$ cat src/rtl/prv664_axi_pkg.sv
// Shared AXI response encodings, severity merge and the queued write-response entry type.
`ifndef BUS_ID_W
`define BUS_ID_W 4
`endif

package prv664_axi_pkg;

    localparam int BUS_ID_W = `BUS_ID_W;

    localparam logic [1:0] AXI_RESP_OKAY   = 2'b00;
    localparam logic [1:0] AXI_RESP_EXOKAY = 2'b01;
    localparam logic [1:0] AXI_RESP_SLVERR = 2'b10;
    localparam logic [1:0] AXI_RESP_DECERR = 2'b11;

    typedef struct packed {
        logic [BUS_ID_W-1:0] id;
        logic [1:0]          resp;
    } bresp_entry_t;

    // The encodings are numerically ordered by severity, so the worse one is the larger.
    function automatic logic [1:0] axi_resp_merge(input logic [1:0] a, input logic [1:0] b);
        return (a > b) ? a : b;
    endfunction

endpackage

$ cat src/rtl/axi_bresp_gen_if.sv
// AXI write-response (B) channel; master drives the response, slave returns bready.
interface axi_b
    import prv664_axi_pkg::*;
#(
    parameter int ID_W = BUS_ID_W
);
    logic [ID_W-1:0] bid;
    logic [1:0]      bresp;
    logic            bvalid;
    logic            bready;

    // A response transfers on the cycle where bvalid && bready; bvalid, bid and bresp
    // hold steady from the cycle bvalid rises until that transfer, and bvalid never
    // waits on bready.
    modport master (output bid, output bresp, output bvalid, input bready);
    modport slave  (input bid, input bresp, input bvalid, output bready);
endinterface

$ cat src/rtl/axi_bresp_fifo.sv
// Circular response queue; pointers carry one extra wrap bit to tell full from empty.
module axi_bresp_fifo
    import prv664_axi_pkg::*;
#(
    parameter int DEPTH = 4
) (
    input  logic                       clk_i,
    input  logic                       srst_i,
    input  logic                       push_i,
    input  bresp_entry_t               push_data_i,
    input  logic                       pop_i,
    output bresp_entry_t               head_o,
    output logic                       full_o,
    output logic                       empty_o,
    output logic [$clog2(DEPTH)+1-1:0] count_o
);
    localparam int PTR_W = $clog2(DEPTH) + 1;

    logic [PTR_W-1:0] wr_ptr;
    logic [PTR_W-1:0] rd_ptr;
    bresp_entry_t     mem [DEPTH];
    logic             do_push;
    logic             do_pop;

    assign empty_o = (wr_ptr == rd_ptr);
    assign full_o  = (wr_ptr[PTR_W-1] != rd_ptr[PTR_W-1]) &&
                     (wr_ptr[PTR_W-2:0] == rd_ptr[PTR_W-2:0]);
    assign count_o = wr_ptr - rd_ptr;
    assign do_push = push_i && !full_o;
    assign do_pop  = pop_i && !empty_o;
    assign head_o  = mem[rd_ptr[PTR_W-2:0]];

    always_ff @(posedge clk_i) begin
        if (srst_i) begin
            wr_ptr <= '0;
            rd_ptr <= '0;
        end else begin
            if (do_push) wr_ptr <= wr_ptr + PTR_W'(1);
            if (do_pop)  rd_ptr <= rd_ptr + PTR_W'(1);
        end
    end

    // Storage needs no reset: an entry is only observed after it has been written.
    always_ff @(posedge clk_i) begin
        if (do_push) mem[wr_ptr[PTR_W-2:0]] <= push_data_i;
    end
endmodule

$ cat src/rtl/axi_bresp_gen.sv
// Folds per-beat error flags into one burst response and serves queued responses on B.
module axi_bresp_gen
    import prv664_axi_pkg::*;
#(
    parameter int DEPTH = 4,
    parameter int ID_W  = BUS_ID_W
) (
    input  logic                       clk_i,
    input  logic                       srst_i,
    input  logic                       wbeat_valid_i,
    output logic                       wbeat_ready_o,
    input  logic [ID_W-1:0]            wbeat_id_i,
    input  logic                       wbeat_last_i,
    input  logic                       wbeat_slverr_i,
    input  logic                       wbeat_decerr_i,
    axi_b.master                       b,
    output logic [$clog2(DEPTH)+1-1:0] pending_o,
    output logic                       idle_o
);
    logic [1:0]   acc;
    logic         burst_active;
    logic [1:0]   beat_resp;
    logic [1:0]   merged;
    logic         beat_fire;
    logic         push;
    bresp_entry_t push_entry;
    bresp_entry_t head;
    logic         full;
    logic         empty;

    always_comb begin
        beat_resp = AXI_RESP_OKAY;
        if (wbeat_decerr_i)      beat_resp = AXI_RESP_DECERR;
        else if (wbeat_slverr_i) beat_resp = AXI_RESP_SLVERR;
    end

    assign merged          = axi_resp_merge(acc, beat_resp);
    assign wbeat_ready_o   = !full;
    assign beat_fire       = wbeat_valid_i && wbeat_ready_o;
    assign push            = beat_fire && wbeat_last_i;
    assign push_entry.id   = BUS_ID_W'(wbeat_id_i);
    assign push_entry.resp = merged;

    always_ff @(posedge clk_i) begin
        if (srst_i) begin
            acc          <= AXI_RESP_OKAY;
            burst_active <= 1'b0;
        end else if (beat_fire) begin
            acc          <= wbeat_last_i ? AXI_RESP_OKAY : merged;
            burst_active <= !wbeat_last_i;
        end
    end

    axi_bresp_fifo #(.DEPTH(DEPTH)) u_fifo (
        .clk_i       (clk_i),
        .srst_i      (srst_i),
        .push_i      (push),
        .push_data_i (push_entry),
        .pop_i       (b.bready),
        .head_o      (head),
        .full_o      (full),
        .empty_o     (empty),
        .count_o     (pending_o)
    );

    // Head fields are forced to zero while empty so the channel never shows stale data.
    assign b.bvalid = !empty;
    assign b.bid    = empty ? '0 : ID_W'(head.id);
    assign b.bresp  = empty ? AXI_RESP_OKAY : head.resp;
    assign idle_o   = empty && !burst_active;
endmodule

$ cat src/flat_wrapper.sv
// flat-port wrapper written by rule: the top's interface ports become plain ports
module axi_bresp_gen_flat import prv664_axi_pkg::*;
#(
    parameter int DEPTH = 4,
    parameter int ID_W  = BUS_ID_W
)
  (clk_i, srst_i, wbeat_valid_i, wbeat_ready_o, wbeat_id_i, wbeat_last_i, wbeat_slverr_i, wbeat_decerr_i, pending_o, idle_o, b_bid, b_bresp, b_bvalid, b_bready);
  axi_b #(.ID_W(ID_W)) b_i ();
  input  logic clk_i;
  input  logic srst_i;
  input  logic wbeat_valid_i;
  output logic wbeat_ready_o;
  input  logic [ID_W-1:0] wbeat_id_i;
  input  logic wbeat_last_i;
  input  logic wbeat_slverr_i;
  input  logic wbeat_decerr_i;
  output logic [$clog2(DEPTH)+1-1:0] pending_o;
  output logic idle_o;
  output wire logic [$bits(b_i.bid)-1:0] b_bid;
  output wire logic [$bits(b_i.bresp)-1:0] b_bresp;
  output wire logic [$bits(b_i.bvalid)-1:0] b_bvalid;
  input wire logic [$bits(b_i.bready)-1:0] b_bready;
  assign b_bid = b_i.bid;
  assign b_bresp = b_i.bresp;
  assign b_bvalid = b_i.bvalid;
  assign b_i.bready = b_bready;
  axi_bresp_gen #(.DEPTH(DEPTH), .ID_W(ID_W)) u_core (.clk_i(clk_i), .srst_i(srst_i), .wbeat_valid_i(wbeat_valid_i), .wbeat_ready_o(wbeat_ready_o), .wbeat_id_i(wbeat_id_i), .wbeat_last_i(wbeat_last_i), .wbeat_slverr_i(wbeat_slverr_i), .wbeat_decerr_i(wbeat_decerr_i), .b(b_i), .pending_o(pending_o), .idle_o(idle_o));
endmodule
$ cat config.mk
export PLATFORM = asap7
export DESIGN_NAME = axi_bresp_gen_flat
export DESIGN_NICKNAME = d
export VERILOG_FILES = /design/src/rtl/prv664_axi_pkg.sv /design/src/rtl/axi_bresp_gen_if.sv /design/src/rtl/axi_bresp_fifo.sv /design/src/rtl/axi_bresp_gen.sv /design/src/flat_wrapper.sv
export SDC_FILE = /design/constraint.sdc
export NUM_CORES = 1
export LEC_CHECK = 0
export ABC_AREA = 1
export BUFFER_PORTS_ARGS = -buffer_cell BUFx2_ASAP7_75t_R
export CAP_MARGIN = 40
export CELL_PAD_IN_SITES_DETAIL_PLACEMENT = 0
export CELL_PAD_IN_SITES_GLOBAL_PLACEMENT = 2
export CORE_MARGIN = 1.5
export CORE_UTILIZATION = 42
export CORNER = BC
export DETAILED_ROUTE_END_ITERATION = 16
export HOLD_SLACK_MARGIN = 2.0
export PLACE_DENSITY = 0.85
export SLEW_MARGIN = 5
export SYNTH_ARGS = -nofsm -noshare
export SYNTH_HDL_FRONTEND = slang
export SYNTH_SLANG_ARGS = --single-unit
$ cat constraint.sdc
# times in ps, capacitances in fF
create_clock -name clk_i -period 500 [get_ports clk_i]
set_input_delay 100 -clock clk_i [delete_from_list [all_inputs] [get_ports clk_i]]
set_output_delay 100 -clock clk_i [all_outputs]
set_load 10 [all_outputs]
==> run_results.csv, run 1 <==
group,metric,value,unit
clock_network,cts_tree,"built",
sta,fmax,3009,MHz
global_route,grt-ovfl-total,0,
layout,diodes,0,
synth,synth.area.top_cells,"DFFHQNx1 (33%), NAND3x1 (13%), OA21x2 (10%)",
worst_setup_path,path_common_cell,"OA21x2",
synth,seq_area_frac_synth,0.3270,
placed_design,portBuffers,22,
floorplanning,fp.dieW,11.62,µm
detailed_routing,dr.first_iter.drc_count,56,
floorplanning,die_y,11.62,µm
power_and_ir_drop,ir_worst_vdd,1.751,mV
synth,synth_top_area_share,0.3270,
placed_design,placed_cells,318,
sta,fin_skew,3.102,ps
detailed_routing,viasPerCell,5.988,
global_route,grtUsageTotal,0.05202,
worst_setup_path,cp_slowest_cell,"DFFHQNx1",
clock_network,h-tree-depth,2,
worst_setup_path,endpoint_kind,"output port",
placed_design,routabilityCongestion,0.5280,
synth,ys_warn_count,1,
clock_network,clock_latency,38,ps
global_route,first_global_vias,1806,
floorplanning,dieArea,135.0,µm²
sta,rsz0062_at_grt,"no",
clock_network,root_buffer,"BUFx2",
worst_setup_path,crit_family,"buffers and inverters",
power_and_ir_drop,p_leak,19.96,nW
worst_setup_path,reg2reg_from,"u_core.u_fifo.wr_ptr[0]",
min_path,hp-start,"u_core.burst_active",
sta,setup_tns,0,ps
min_path,whs_path_depth,1,
global_route,grt_pass1_wl,898,µm
clock_network,ctsResizeCount,0,
layout,nets,275,
floorplanning,ioPinCount,23,
synth,ys_ff_latch,35,
layout,syn2layout_area_growth,9.014,%
detailed_routing,drc,0,
clock_network,cts_num_sinks,35,
clock_network,postCtsSetupBuffers,0,
layout,fin_cells,326,
min_path,min_to,"u_core.burst_active",
worst_setup_path,arrival,232,ps
detailed_routing,drt_first_pass_iters,2,
synth,synth.distinct_cells,20,
floorplanning,num_rows,31,
synth,syn-num-nets,260,
worst_setup_path,cp_max_fo,13,
floorplanning,core,71.86,µm²
global_route,grt_max_degree,29,
floorplanning,initial_utilization,0.4344,
clock_network,cts_buffer_depth,2,
detailed_routing,postRouteAntennaNets,0,
min_path,min_path_type,"flop to flop",
sta,tightestPinTransition,138.7,ps
synth,netlist_area,31.22,µm²
placed_design,dp.final_hpwl,419.5,µm
layout,utilization,0.4735,
sta,layout_min_cycle_time,332.3,ps
sta,min_period_over_period,0.6647,
synth,syn_avg_cell_area,0.1259,µm²
synth,yosysTopAreaCell,"DFFHQNx1",
worst_setup_path,worst-r2r-setup-slack,271,ps
worst_setup_path,reg2reg_to,"u_core.u_fifo.wr_ptr[1]",
worst_setup_path,path_cells,"INVx1, OA21x2, OA21x2, OA21x2, BUFx2",
sta,hold_violations,0,
detailed_routing,wire_per_inst,1.672,µm
sta,setup_viol,0,
worst_setup_path,cp.required,400,ps
layout,drive_gt1_frac,0.2917,
sta,slew_violations,0,
detailed_routing,vias,1952,
power_and_ir_drop,power.density,10580,nW/µm²
sta,maxSlewHeadroom,0.5665,
worst_setup_path,critical_path.max_stage_delay,65,ps
worst_setup_path,r2r_cells,6,
outcome,outcome,"complete, no violations",
clock_network,ctsHoldBuffers,0,
flow_run,max-cap-violations,0,
worst_setup_path,start_kind,"flop",
clock_network,numCtsBuffers,5,
synth,netlist_instances,248,
worst_setup_path,cp_num_buf_inv,2,
worst_setup_path,critical_path_class,"flop to output port",
detailed_routing,drt-total-wl,545,µm
clock_network,path_clk_slew,25,ps
==> worst max-delay path by stage <==
stage | cells past startpoint | end | start
floorplan | 5 | b_bid[0] | u_core.u_fifo.wr_ptr[0]
global placement | 5 | b_bresp[0] | flop
detailed placement | 5 | b_bresp[1] | flop
CTS | 5 | b_bresp[1] | flop
global route | 5 | b_bid[3] | flop
finish | 5 | b_bresp[0] | flop
==> placed cells by master (no fill, tap or decap), types with 5 or more instances in the layout <==
cell type,netlist,final
DFFHQNx1,35,35
NOR2x1,9,9
OA21x2,32,32
AOI21x1,7,7
NAND2x1,36,36
NAND3x1,25,25
BUFx2,9,28
OAI21x1,26,26
XNOR2x2,5,5
INVx1,43,43
==> per-layer routing <==
layer / vias to the layer above / GRT usage / wire length (µm)
M1: 810 / - / -
M2: 1077 / 0.1231 / 247
M3: 56 / 0.09667 / 255
M4: 9 / 0.01998 / 33
M5: 0 / 0.01395 / 9
M6: 0 / 0 / 0
M7: - / 0 / 0
==> worst register-to-register path: cells and delay by family, from the launching register on <==
kind	cells	stage delay (ps)
simple gates	4	112
flops	1	63
compound gates	1	16
xor+xnor	1	33
==> cell type report <==
class                   instances  area (µm²)
fillers                       402       37.84
repair buffers                 22       1.604
flip-flops and latches         35       10.21
multi-input cells             156       17.86
well taps                      62       1.808
inverters                      43       1.881
clock buffers                   8      0.6707
==> cells in the mapped netlist <==
cell,instances
BUFx2,9
XOR2x2,3
FAx1,1
NOR2x2,2
BUFx3,2
INVx1,43
DFFHQNx1,35
NAND2x2,1
OA21x2,32
AOI211x1,1
AOI21x1,7
NAND2x1,36
NAND3x1,25
BUFx6f,3
XNOR2x2,5
AND3x1,1
OAI21x1,26
AO21x1,3
NOR2x1,9
AND2x2,4
==> sequential cells by signal, indices dropped and copies added (netlist names), named ones only <==
signal and cells:
u_core.u_fifo.mem 24, u_core.u_fifo.wr_ptr 3, u_core.burst_active 1, u_core.u_fifo.rd_ptr 3, u_core.acc 2
==> power by group <==
| group | internal (mW) | leakage [nW] | switching [mW] | total [mW] |
|---|---|---|---|---|
| registers | 0.140 | 5.59 | 0.0101 | 0.150 |
| clock network | 0.0256 | 0.435 | 0.0367 | 0.0623 |
| logic | 0.0537 | 13.9 | 0.0937 | 0.147 |
==> through the flow <==
step	cell area, µm²	hold slack (ps)	worst slack, ps	total power [mW]
2_1_floorplan	31.22	34.98	198.8	0.2858
3_5_place_dp	33.36	36.73	211.7	0.3034
4_1_cts	34.03	37.41	165.8	0.3625
6_report	34.03	37.13	167.7	0.3599
5_1_grt	34.03	39.48	154.6	0.3723
3_3_place_gp	33.36	36.35	214.3	0.3029
==> kinds of logic after synthesis <==
group	count (synthesis)	share of synthesized area
buf+inv	57	0.1009
flops	35	0.3270
xor+xnor	8	0.04110
compound gates	69	0.2419
fa+ha+maj	1	0.006539
simple gates	78	0.2826
No activity file was read; power rests on OpenSTA's default activity.
==> run 2: changes to the inputs <==
--- a/config.mk
+++ b/config.mk
@@ -11,11 +11,11 @@
 export CELL_PAD_IN_SITES_DETAIL_PLACEMENT = 0
 export CELL_PAD_IN_SITES_GLOBAL_PLACEMENT = 2
 export CORE_MARGIN = 1.5
-export CORE_UTILIZATION = 42
+export CORE_UTILIZATION = 39
 export CORNER = BC
 export DETAILED_ROUTE_END_ITERATION = 16
 export HOLD_SLACK_MARGIN = 2.0
-export PLACE_DENSITY = 0.85
+export PLACE_DENSITY = 0.79
 export SLEW_MARGIN = 5
 export SYNTH_ARGS = -nofsm -noshare
 export SYNTH_HDL_FRONTEND = slang
==> constraint.sdc (replaced) <==
# times in ps, capacitances in fF
create_clock -name clk_i -period 340 [get_ports clk_i]
set_input_delay 68 -clock clk_i [delete_from_list [all_inputs] [get_ports clk_i]]
set_output_delay 68 -clock clk_i [all_outputs]
set_load 10 [all_outputs]
==> run 2 against run 1 <==
- final area increased by 0.51%
- hold slack improved by 0.059 ps
- cell count increased by 0.61%
- global-route usage decreased by 0.093 points
- sequential cell count unchanged
- sequential share of layout area decreased by 0.15 points
- power increased by 51%
- clock skew increased by 1.6 ps
- critical path depth unchanged
- non-clock buffer count unchanged
- worst setup slack got worse by 130 ps
- register-to-register slack got worse by 160 ps
- largest cell class unchanged
- largest power group unchanged
- highest routed layer unchanged
==> run_results.csv, run 2 (synthesized netlist as in run 1, its figures left out) <==
group,metric,value,unit
sta,min_period_over_period,0.9038,
clock_network,cts_tree,"built",
power_and_ir_drop,power_frac_clock,0.193,
layout,mostFrequentLayoutCell,"INVx1",
clock_network,cts_buffer_depth,2,
floorplanning,dieArea,142.7,µm²
floorplanning,die_y,11.95,µm
sta,setup_viol,0,
clock_network,clock_latency,40,ps
power_and_ir_drop,ir_worst_vdd,3.028,mV
sta,hold_violations,0,
worst_setup_path,start_kind,"flop",
detailed_routing,drc,0,
clock_network,h-tree-depth,2,
clock_network,path_clk_slew,27,ps
worst_setup_path,critical_path_class,"flop to output port",
floorplanning,ioPinCount,23,
floorplanning,initial_utilization,0.4055,
sta,fmax,3254,MHz
placed_design,routabilityCongestion,0.5009,
sta,setup_tns,0,ps
worst_setup_path,path_common_cell,"OA21x2",
clock_network,ctsHoldBuffers,0,
worst_setup_path,worst-r2r-setup-slack,108,ps
global_route,grtUsageTotal,0.05109,
outcome,outcome,"complete, no violations",
clock_network,ctsResizeCount,0,
sta,maxSlewHeadroom,0.5729,
worst_setup_path,path_cells,"INVx1, OA21x2, OA21x2, OA21x2, BUFx2",
worst_setup_path,endpoint_kind,"output port",
placed_design,dp.final_hpwl,422.9,µm
layout,fin_area,34.20,µm²
sta,layout_min_cycle_time,307.3,ps
detailed_routing,postRouteAntennaNets,0,
floorplanning,core,76.98,µm²
power_and_ir_drop,seq_power_share,0.408,
clock_network,postCtsSetupBuffers,0,
placed_design,dpl-instance-area,33.42,µm²
layout,mostFrequentLayoutCells,"INVx1 (43), NAND2x1 (36), DFFHQNx1 (35)",
clock_network,root_buffer,"BUFx2",
layout,largest_reg_flops,24,
power_and_ir_drop,p_sw,0.2090,mW
global_route,grt_max_degree,29,
floorplanning,num_rows,32,
power_and_ir_drop,intPower,0.3335,mW
layout,diodes,0,
power_and_ir_drop,swShare,0.3853,
detailed_routing,dr.first_iter.drc_count,11,
detailed_routing,drt_first_pass_iters,2,
detailed_routing,wire_per_inst,1.720,µm
min_path,min_path_type,"input port to flop",
sta,tightestPinTransition,136.7,ps
power_and_ir_drop,p_leak,20.10,nW
global_route,grt-ovfl-total,0,
sta,slew_violations,0,
sta,fin_skew,4.658,ps
detailed_routing,drt-total-wl,564,µm
flow_run,max-cap-violations,0,
layout,utilization,0.4443,
worst_setup_path,arrival,239,ps
detailed_routing,vias,1931,
global_route,first_global_vias,1813,
worst_setup_path,cp_slowest_cell,"DFFHQNx1",
layout,syn2layout_area_growth,9.574,%
sta,rsz0062_at_grt,"no",
detailed_routing,viasPerCell,5.887,
global_route,grt_pass1_wl,904,µm
floorplanning,fp.dieW,11.95,µm
worst_setup_path,crit_family,"buffers and inverters",
clock_network,numCtsBuffers,5,
worst_setup_path,critical_path.max_stage_delay,68,ps
worst_setup_path,cp_max_fo,13,
worst_setup_path,cp.required,272,ps
power_and_ir_drop,combPwrFrac,0.399,
layout,nets,275,
layout,drive_gt1_frac,0.2917,
clock_network,cts_num_sinks,35,
power_and_ir_drop,power.density,15860,nW/µm²
worst_setup_path,cp_num_buf_inv,2,
placed_design,portBuffers,22,
==> run 2: cell types whose count changed in the layout (fill, tap and decap cells not counted) <==
cell / before / now
BUFx4f: 2 / 1
BUFx2: 28 / 27
BUFx12: 0 / 1
INVx3: 0 / 1
==> run 2: worst paths after layout <==
kind,endpoint,startpoint,depth (start not counted)
min,u_core.u_fifo.wr_ptr[2],srst_i,2
min reg2reg,u_core.burst_active,u_core.burst_active,1
max,b_bresp[1],flop,5
max reg2reg,u_core.u_fifo.mem[2][0],u_core.u_fifo.wr_ptr[0],6
==> run 2: area by class of cell <==
cell class	count	area (µm²)
sequential	35	10.21
fill	409	42.78
clock buffer	7	0.7144
tap	64	1.866
inverter	43	1.881
clock inverter	1	0.07290
multi-input combinational	156	17.86
timing repair buffer	22	1.604
==> run 2: power groups by stage <==
stage	Sequential [mW]	Combinational (mW)	Clock [mW]
after floorplan	0.223	0.197	0
after global placement	0.227	0.218	0
after detailed placement	0.228	0.219	0
after CTS	0.221	0.219	0.105
after global routing	0.223	0.227	0.110
final	0.221	0.217	0.105
==> run 2: metrics by stage <==
step / worst slack, ps / cells / total power, mW / hold slack, ps
3_3_place_gp: 80.33 / 320 / 0.4455 / 36.91
4_1_cts: 32.34 / 328 / 0.5455 / 37.53
2_1_floorplan: 70.84 / 248 / 0.4203 / 34.98
3_5_place_dp: 78.93 / 320 / 0.4461 / 36.97
5_1_grt: 23.51 / 328 / 0.5592 / 36.83
6_report: 32.72 / 328 / 0.5425 / 37.19
==> run 2: routing by layer <==
metal  up-vias  routed length (µm)  GRT usage
M7           -                   0          0
M6           0                   0          0
M5           0                  12    0.01474
M4          10                  35    0.01774
M3          60                 261    0.09779
M2        1051                 254     0.1190
M1         810                   -          -
==> run 3: changes to the inputs <==
--- a/config.mk
+++ b/config.mk
@@ -5,13 +5,12 @@
 export SDC_FILE = /design/constraint.sdc
 export NUM_CORES = 1
 export LEC_CHECK = 0
-export ABC_AREA = 1
 export BUFFER_PORTS_ARGS = -buffer_cell BUFx2_ASAP7_75t_R
 export CAP_MARGIN = 40
 export CELL_PAD_IN_SITES_DETAIL_PLACEMENT = 0
 export CELL_PAD_IN_SITES_GLOBAL_PLACEMENT = 2
 export CORE_MARGIN = 1.5
-export CORE_UTILIZATION = 39
+export CORE_UTILIZATION = 38
 export CORNER = BC
 export DETAILED_ROUTE_END_ITERATION = 16
 export HOLD_SLACK_MARGIN = 2.0
==> run 3 against run 2 <==
- sequential power decreased by 2%
- utilization up 0.78 points
- worst setup slack gained 3.8 ps
- final area is 16% lower
- first-iteration DRC count grew to 3.7 times the previous value
- count of clock-buffer cells in the layout grew 1
- cell count down 15%
==> run_results.csv, run 3 <==
group,metric,value,unit
clock_network,postCtsSetupBuffers,0,
worst_setup_path,setup.worst_path.end,"b_bid[3]",
sta,tightestPinTransition,102.2,ps
global_route,grtUsageTotal,0.04932,
clock_network,root_buffer,"BUFx2",
synth,async_reset_ff_frac,0,
sta,setup_slack,36.57,ps
detailed_routing,dr.first_iter.drc_count,41,
clock_network,path_clk_slew,24,ps
worst_setup_path,cp_max_fo,13,
global_route,grt-ovfl-total,0,
worst_setup_path,worst-r2r-setup-slack,91,ps
worst_setup_path,cp.required,272,ps
synth,ys_ff_latch,35,
power_and_ir_drop,power.density,16410,nW/µm²
layout,drive_gt1_frac,0.3348,
sta,fin_skew,2.991,ps
sta,maxSlewHeadroom,0.6805,
synth,synth_flop_cell,"DFFHQNx1",
layout,diodes,0,
worst_setup_path,endpoint_kind,"output port",
detailed_routing,drt-total-wl,476,µm
power_and_ir_drop,p_leak,17.56,nW
detailed_routing,wire_per_inst,1.706,µm
floorplanning,dieArea,125.8,µm²
worst_setup_path,startpoint,"u_core.u_fifo.wr_ptr[0]",
layout,syn2layout_area_growth,12.56,%
synth,seq_area_frac_synth,0.3980,
clock_network,cts_buffer_depth,2,
worst_setup_path,critical_path.max_stage_delay,72,ps
placed_design,portBuffers,22,
layout,fill_cells,363,
synth,netlist_area,25.65,µm²
placed_design,dp.final_hpwl,370.4,µm
floorplanning,fp.dieW,11.22,µm
worst_setup_path,r2r_cells,4,
floorplanning,die_y,11.22,µm
worst_setup_path,reg2reg_to,"u_core.u_fifo.mem[0][3]",
synth,syn_avg_cell_area,0.1276,µm²
clock_network,cts_num_sinks,35,
layout,mostFrequentLayoutCell,"DFFHQNx1",
detailed_routing,drt_first_pass_iters,3,
synth,ys_warn_count,1,
layout,fin_cells,279,
sta,setup_tns,0,ps
sta,setup_viol,0,
floorplanning,ioPinCount,23,
worst_setup_path,crit_family,"flip-flops",
clock_network,clock_latency,38,ps
outcome,outcome,"complete, no violations",
layout,nets,232,
flow_run,max-cap-violations,0,
detailed_routing,vias,1687,
detailed_routing,drc,0,
sta,rsz0062_at_grt,"no",
worst_setup_path,cp_num_buf_inv,1,
sta,hold_violations,0,
placed_design,dp_slack,79.36,ps
synth,yosysMostFrequentCell,"DFFHQNx1",
worst_setup_path,path_depth,4,
sta,fmax,3296,MHz
sta,layout_min_cycle_time,303.4,ps
layout,utilization,0.4522,
synth,synth.distinct_cells,26,
detailed_routing,postRouteAntennaNets,0,
synth,synth_top_area_share,0.3980,
worst_setup_path,start_kind,"flop",
clock_network,h-tree-depth,2,
min_path,min_path_type,"flop to flop",
layout,mostFrequentLayoutCells,"DFFHQNx1 (35), BUFx2 (29), INVx1 (28)",
layout,largest_reg_flops,24,
synth,netlist_instances,201,
worst_setup_path,path_cells,"XOR2x2, OR3x1, OA21x2, BUFx2",
worst_setup_path,reg2reg_from,"u_core.u_fifo.wr_ptr[0]",
detailed_routing,viasPerCell,6.047,
worst_setup_path,critical_path_class,"flop to output port",
placed_design,placed_cells,271,
global_route,grt_pass1_wl,794,µm
clock_network,ctsResizeCount,0,
clock_network,cts_tree,"built",
synth,synth_commonest_cells,"DFFHQNx1 (35), INVx1 (28), AND3x1 (21), NAND2x1 (16), AO21x1 (15)",
synth,syn-num-nets,213,
sta,slew_violations,0,
worst_setup_path,arrival,235,ps
synth,synth.area.top_cells,"DFFHQNx1 (40%), AND3x1 (7.2%), OA211x2 (5.9%)",
clock_network,ctsHoldBuffers,0,
floorplanning,core,63.85,µm²
floorplanning,initial_utilization,0.4017,
placed_design,routabilityCongestion,0.5076,
sta,min_period_over_period,0.8924,
power_and_ir_drop,ir_worst_vdd,2.880,mV
power_and_ir_drop,power.total,0.4739,mW
global_route,first_global_vias,1679,
clock_network,numCtsBuffers,5,
synth,yosysTopAreaCell,"DFFHQNx1",
global_route,grt_max_degree,34,
worst_setup_path,cp_slowest_cell,"DFFHQNx1",
floorplanning,num_rows,29,
-- run 3: cell types whose count changed after synthesis, sizes merged, moves of 4 or more --
cell / before / now
NAND3: 25 / 1
NOR2: 11 / 6
AOI21: 7 / 11
OA211: 0 / 13
AO21: 3 / 20
INV: 43 / 28
AND4: 0 / 7
OAI21: 26 / 1
NAND2: 37 / 18
OA21: 32 / 9
AND3: 1 / 21
-- run 3: layout make-up --
cell class                 instances  area, µm²  share of cell area
sequential                        35      10.21              0.3535
timing repair buffer              23      1.691             0.05859
multi-input combinational        127      13.31              0.4611
tap                               58      1.691             0.05859
inverter                          28      1.225             0.04242
clock buffer                       8     0.7436             0.02576
-- run 3: report_power, final --
group	switching [mW]	leakage [nW]	total [mW]	internal (mW)
clock network	0.0515	0.533	0.0985	0.0470
registers	0.0196	5.41	0.216	0.196
logic	0.0923	11.6	0.160	0.0672
total	0.163	17.6	0.474	0.310
-- run 3: cell families after synthesis --
| kind of cell | count (synthesis) | synth area share |
|---|---|---|
| AND/OR/NAND/NOR | 63 | 0.2291 |
| AO/OA/AOI/OAI | 57 | 0.2445 |
| buffers and inverters | 39 | 0.08300 |
| flip-flops | 35 | 0.3980 |
| XOR/XNOR | 6 | 0.03752 |
| adder cells (fa/ha/maj) | 1 | 0.007959 |
-- run 3: routing by layer --
| layer | track usage | part of all wire | routed length, µm | vias to the layer above |
|---|---|---|---|---|
| M3 | 0.1014 | 0.49 | 234 | 63 |
| M4 | 0.01958 | 0.076 | 36 | 10 |
| M7 | 0 | 0 | 0 | - |
| M5 | 0.01392 | 0.021 | 10 | 0 |
| M2 | 0.1039 | 0.41 | 194 | 902 |
| M1 | - | - | - | 712 |
| M6 | 0 | 0 | 0 | 0 |
-- run 3: worst min-delay path by stage --
stage | startpoint | endpoint | slack (ps) | cells past startpoint
after detailed placement | u_core.u_fifo.mem[2][1] | u_core.u_fifo.mem[2][1] | 36 | 1
final | u_core.u_fifo.mem[2][1] | u_core.u_fifo.mem[2][1] | 36 | 1
after global placement | u_core.u_fifo.mem[2][1] | u_core.u_fifo.mem[2][1] | 36 | 1
after global routing | u_core.u_fifo.mem[2][1] | u_core.u_fifo.mem[2][1] | 38 | 1
after floorplan | u_core.u_fifo.mem[2][0] | u_core.u_fifo.mem[2][0] | 35 | 1
after CTS | u_core.u_fifo.mem[2][1] | u_core.u_fifo.mem[2][1] | 37 | 1
-- run 3: stage by stage --
| step | cell area [µm²] | hold WS (ps) |
|---|---|---|
| floorplan | 25.65 | 35.17 |
| global placement | 28.12 | 35.96 |
| detailed placement | 28.12 | 36.19 |
| CTS | 28.87 | 36.78 |
| global route | 28.87 | 37.76 |
| finish | 28.87 | 36.47 |
